--- config.mk ---
export PLATFORM = ihp-sg13g2
export DESIGN_NAME = fphub_mult_pipe
export DESIGN_NICKNAME = d
export VERILOG_FILES = /design/src/rtl/fphub_mult_pipe.sv
export SDC_FILE = /design/constraint.sdc
export NUM_CORES = 2
export LEC_CHECK = 0
export ABC_CLOCK_PERIOD_IN_PS = 9100
export BUFFER_PORTS_ARGS = -buffer_cell sg13g2_buf_2
export CORE_UTILIZATION = 50
export DETAILED_ROUTE_END_ITERATION = 8
export GPL_TIMING_DRIVEN = 1
export PLACE_DENSITY = 0.65
export SYNTH_ARGS = -nofsm -noshare
export SYNTH_HDL_FRONTEND = slang
export SYNTH_SLANG_ARGS = --single-unit
--- constraint.sdc ---
create_clock -name clk -period 9.1 [get_ports clk]
set_input_delay 1.365 -clock clk [delete_from_list [all_inputs] [get_ports clk]]
set_output_delay 1.365 -clock clk [all_outputs]
set_load 0.1 [all_outputs]
--- src/rtl/fphub_mult_pipe.sv ---
// fphub_mult_pipe: pipelined HUB floating-point multiplier with valid/ready on both sides.
// Define FPHUB_MULT_FLAGS_EN to add out_flags {invalid, overflow, underflow}.
module fphub_mult_pipe #(
  parameter int M = 23,
  parameter int E = 8,
  parameter int STAGES = 2
) (
  input  logic         clk,
  input  logic         rst_l,
  input  logic         in_valid,
  output logic         in_ready,
  input  logic [E+M:0] X,
  input  logic [E+M:0] Y,
  output logic         out_valid,
  input  logic         out_ready,
  output logic [E+M:0] Z
`ifdef FPHUB_MULT_FLAGS_EN
  ,
  output logic [2:0]   out_flags
`endif
);

  localparam int W  = E + M + 1;
  localparam int N  = M + 2;
  localparam int L  = N / 2;
  localparam int H  = N - L;
  localparam int PW = 2 * N;
  localparam logic [E+1:0] BIAS = (E+2)'(1) << (E - 1);
  localparam logic [E+1:0] EMAX = (E+2)'((1 << E) - 1);

  typedef struct packed {
    logic           sgn;
    logic           zero;
    logic           inf;
`ifdef FPHUB_MULT_FLAGS_EN
    logic           inv;
`endif
    logic [E+1:0]   es;
    logic [N+H-1:0] pp_hi;
    logic [N+L-1:0] pp_lo;
  } mid_t;

  typedef struct packed {
    logic [W-1:0] z;
`ifdef FPHUB_MULT_FLAGS_EN
    logic [2:0]   flags;
`endif
  } res_t;

  function automatic mid_t decode(
    input logic [W-1:0] x,
    input logic [W-1:0] y
  );
    mid_t d;
    logic [E-1:0] ex;
    logic [E-1:0] ey;
    logic [N-1:0] a;
    logic [N-1:0] b;
    ex = x[W-2:M];
    ey = y[W-2:M];
    a = {1'b1, x[M-1:0], 1'b1};
    b = {1'b1, y[M-1:0], 1'b1};
    d.sgn  = x[W-1] ^ y[W-1];
    d.zero = (ex == '0) | (ey == '0);
    d.inf  = (&ex) | (&ey);
`ifdef FPHUB_MULT_FLAGS_EN
    d.inv  = ((ex == '0) & (&ey)) | ((ey == '0) & (&ex));
`endif
    d.es   = {2'b00, ex} + {2'b00, ey} - BIAS;
    // Split multiplier so the adder tree can sit behind the first register
    d.pp_hi = {{H{1'b0}}, a} * {{N{1'b0}}, b[N-1:L]};
    d.pp_lo = {{L{1'b0}}, a} * {{N{1'b0}}, b[L-1:0]};
    return d;
  endfunction

  function automatic res_t finish(input mid_t d);
    res_t         r;
    logic [M+1:0] p_top;
    logic [M+1:0] p_lsb_unused;
    logic [E+1:0] es;
    logic [M-1:0] mant;
    logic         ovf;
    logic         unf;
    {p_top, p_lsb_unused} = {d.pp_hi, {L{1'b0}}}
                          + {{H{1'b0}}, d.pp_lo};
    es   = d.es + {{(E+1){1'b0}}, p_top[M+1]};
    mant = p_top[M+1] ? p_top[M:1] : p_top[M-1:0];
    ovf  = ~es[E+1] & (es >= EMAX);
    unf  = es[E+1] | (es == '0);
    r.z  = {d.sgn, es[E-1:0], mant};
    if (d.inf || (!d.zero && ovf))
      r.z = {d.sgn, {E{1'b1}}, {M{1'b0}}};
    else if (d.zero || unf)
      r.z = {d.sgn, {(E+M){1'b0}}};
`ifdef FPHUB_MULT_FLAGS_EN
    r.flags = (d.inf | d.zero) ? {d.inv, 2'b00}
                               : {1'b0, ovf, unf};
`endif
    return r;
  endfunction

  logic              stall;
  logic [STAGES-1:0] v;
  res_t              res_q;

  assign out_valid = v[STAGES-1];
  assign stall     = out_valid & ~out_ready;
  assign in_ready  = ~stall;
  assign Z         = res_q.z;
`ifdef FPHUB_MULT_FLAGS_EN
  assign out_flags = out_valid ? res_q.flags : 3'b000;
`endif

  always_ff @(posedge clk or negedge rst_l) begin
    if (!rst_l)
      v <= '0;
    else if (!stall)
      v <= (v << 1) | STAGES'(in_valid);
  end

  generate
    if (STAGES == 1) begin : g_one
      always_ff @(posedge clk or negedge rst_l) begin
        if (!rst_l)
          res_q <= '0;
        else if (!stall)
          res_q <= finish(decode(X, Y));
      end
    end else begin : g_multi
      mid_t [STAGES-2:0] mid;
      always_ff @(posedge clk or negedge rst_l) begin
        if (!rst_l) begin
          mid   <= '0;
          res_q <= '0;
        end else if (!stall) begin
          mid[0] <= decode(X, Y);
          for (int i = 1; i < STAGES - 1; i++)
            mid[i] <= mid[i-1];
          res_q <= finish(mid[STAGES-2]);
        end
      end
    end
  endgenerate

endmodule

==> flow_summary.json <==
{
  "die_y_um": 385,
  "swShare_pct": 51.5,
  "worst_setup_path_end_kind": "flop",
  "clkTransAtPathRegs_ps": 30,
  "nets": 5798,
  "hold_buffers": 0,
  "tns_ps": 0,
  "avgSynthCellArea_um2": 10.7,
  "max_stage_delay_ps": 310,
  "worst-slew-pin-transition_ps": 572,
  "yosysMostFrequentCell": "nand2_1",
  "drt-initial-drc-count": 2218,
  "area_growth_pct": -1.08,
  "synth_seq_cells": 110,
  "r2r_cells": 28,
  "critPathLaunchType": "primary input",
  "clock.fmax_mhz": 159,
  "post-route-min-period_ps": 6270,
  "io_pins": 102,
  "cap_violations": 0,
  "preCtsSetupSlack_ps": 2670,
  "status": "finished with violations",
  "ctsResizeCount": 0,
  "final-seq-area_mm2": 0.00539,
  "drv_fanout": 1,
  "ys.flop_type": "dfrbpq_1",
  "pwr-share-comb_pct": 78.7,
  "hold_depth": 2,
  "num_tap_cells": 0,
  "drt_wl_total_mm": 141,
  "reg2reg_from": "g_multi.mid[12]",
  "initial_core_util_pct": 50.4,
  "synthCells": 5734,
  "nFillCells": 7862,
  "numCtsBuffers": 17,
  "synth_top_area_cell": "xnor2_1",
  "htreeDepth": 4,
  "hold_end": "Z[22]",
  "seqPwrFrac_pct": 15.6,
  "gp_congestion": 0.506,
  "worstPathRequired_ps": 9200,
  "grt_max_degree": 17,
  "cts_sinks": 110,
  "clk_latency_ps": 230,
  "min_from": "Z[22]",
  "antenna-diode-count": 0,
  "cts_tree": "done",
  "r2r_setup_slack_ps": 4470,
  "antenna_found_initial": 1,
  "total_power_mw": 7.46,
  "metal3_length_mm": 62.2,
  "port_buffers": 101,
  "via_per_inst": 6.44,
  "grt_pass1_vias": 34600,
  "vias": 36900,
  "worst_ep_arrival_time_ps": 6380,
  "holdWs_ps": 282,
  "path_max_fanout": 8,
  "route.detailed.drc": 0,
  "fin_area_mm2": 0.0605,
  "wl_metal4_mm": 8.81,
  "post-route-period-util_pct": 69.0,
  "syn-cell-area_mm2": 0.0611,
  "core_area_mm2": 0.121,
  "p_per_area_mw_per_mm2": 123,
  "post_synth_num_cell_types": 38,
  "intPower_mw": 3.61,
  "postRouteAntennaNets": 0,
  "grt_pass1_wl_mm": 220,
  "die_w_um": 385,
  "grt_overflow_total": 0,
  "report.final.slew_viol_count": 0,
  "layout-drive-gt1-share_pct": 2.50,
  "multi_input_comb_area_mm2": 0.0490,
  "pwr-share-clk_pct": 5.7,
  "metal2Wirelength_mm": 69.5,
  "hp-class": "flop to flop",
  "switching_power_mw": 3.84,
  "syn-num-nets": 5802,
  "grt_setup_unrepaired": "no",
  "cts_setup_buffers": 0,
  "synthTopCellsByArea": "xnor2_1 19%, nand2_1 11%, o21ai_1 10%",
  "worst_clock_skew_ps": 15.1,
  "irDropWorstVdd_uv": 9040,
  "die_area_mm2": 0.148,
  "setup_violations": 0,
  "grtUsageTotal_pct": 11.9,
  "fp-row-count": 92,
  "drt_pass1_iterations": 5,
  "max-slew-margin-rel_pct": 77.2,
  "cp_slowest_cell": "nand4_1",
  "wl_per_cell_um": 24.5,
  "cts_buffer_depth": 2,
  "worstReg2RegEnd": "Z[19]",
  "ys_seq_area_share_pct": 8.81,
  "hold_violations": 0,
  "violations": "max-fanout violations",
  "fin_cells": 5730,
  "fin_util_pct": 49.8,
  "synth_top_cell_area_share_pct": 18.7,
  "cts-root-buf": "buf_16",
  "placed_area_mm2": 0.0597,
  "dp_hpwl_mm": 119,
  "finalWorstSetupSlack_ps": 2830,
  "crit_top_cell": "o21ai_1",
  "leakage_nw": 3970,
  "synth_common_cells": "920 x nand2_1, 788 x xnor2_1, 700 x o21ai_1",
  "placedCellCount": 5711,
  "worstSetupPathType": "primary input to flop",
  "yosys_warnings": 1
}
[metal layers]
| layer | share of wire [%] | track usage, % |
|---|---|---|
| Metal3 | 44 | 19.0 |
| Metal2 | 49 | 29.3 |
| Metal5 | 0.061 | 0 |
| Metal4 | 6.3 | 0.362 |
[cells in the final DEF (no fill, tap or decap), types with 62 or more instances in the layout]
cell,n
a21o_1,121
a21oi_1,347
a221oi_1,103
a22oi_1,133
and2_1,197
buf_1,452
buf_2,101
dfrbpq_1,110
inv_1,197
nand2_1,920
nand2b_1,126
nand3_1,116
nand4_1,62
nor2_1,492
nor2b_1,120
nor3_1,85
o21ai_1,700
or2_1,159
xnor2_1,788
xor2_1,226
[flip-flops by register name, indices dropped and copies added, names as in the netlist]
register     count
Z               32
g_multi.mid     76
v                2
[kinds of logic after synthesis]
group | Yosys count | share of synthesized area, %
and+or+nand+nor | 2395 | 32.2
AOI/OAI and AO/OA | 1411 | 23.0
muxes | 31 | 0.920
buffers and inverters | 773 | 11.0
DFF | 110 | 8.81
xor gates and xnor gates | 1014 | 24.1
[layout make-up]
class,instances,area share (%)
clock buffers,17,1.28
clock inverters,2,0.0180
inverters,197,1.78
multi-input cells,4851,81.1
flip-flops and latches,110,8.91
repair buffers,553,6.94
[how the worst max path moves through the flow]
stage,cells past startpoint,endpoint,start
final,30,g_multi.mid[73],X[2]
after global routing,32,g_multi.mid[73],X[2]
after CTS,30,g_multi.mid[73],X[2]
after detailed placement,30,g_multi.mid[73],X[2]
after global placement,30,g_multi.mid[73],X[1]
after floorplan,33,g_multi.mid[34],Y[9]
[power by group through the flow]
stage	combinational, mW	sequential [mW]	clock [mW]
2_1_floorplan	4.67	1.24	0
3_3_place_gp	5.77	1.16	0
3_5_place_dp	5.86	1.17	0
4_1_cts	5.89	1.16	0.429
5_1_grt	6.53	1.18	0.446
6_report	5.87	1.16	0.424
[critical path, delay by kind of cell]
| family | cells | cell delay [ps] |
|---|---|---|
| AO/OA/AOI/OAI | 15 | 2120 |
| XOR/XNOR | 4 | 910 |
| buffers and inverters | 5 | 900 |
| AND/OR/NAND/NOR | 6 | 1050 |
Note: power is estimated with default switching activity, not from simulation.
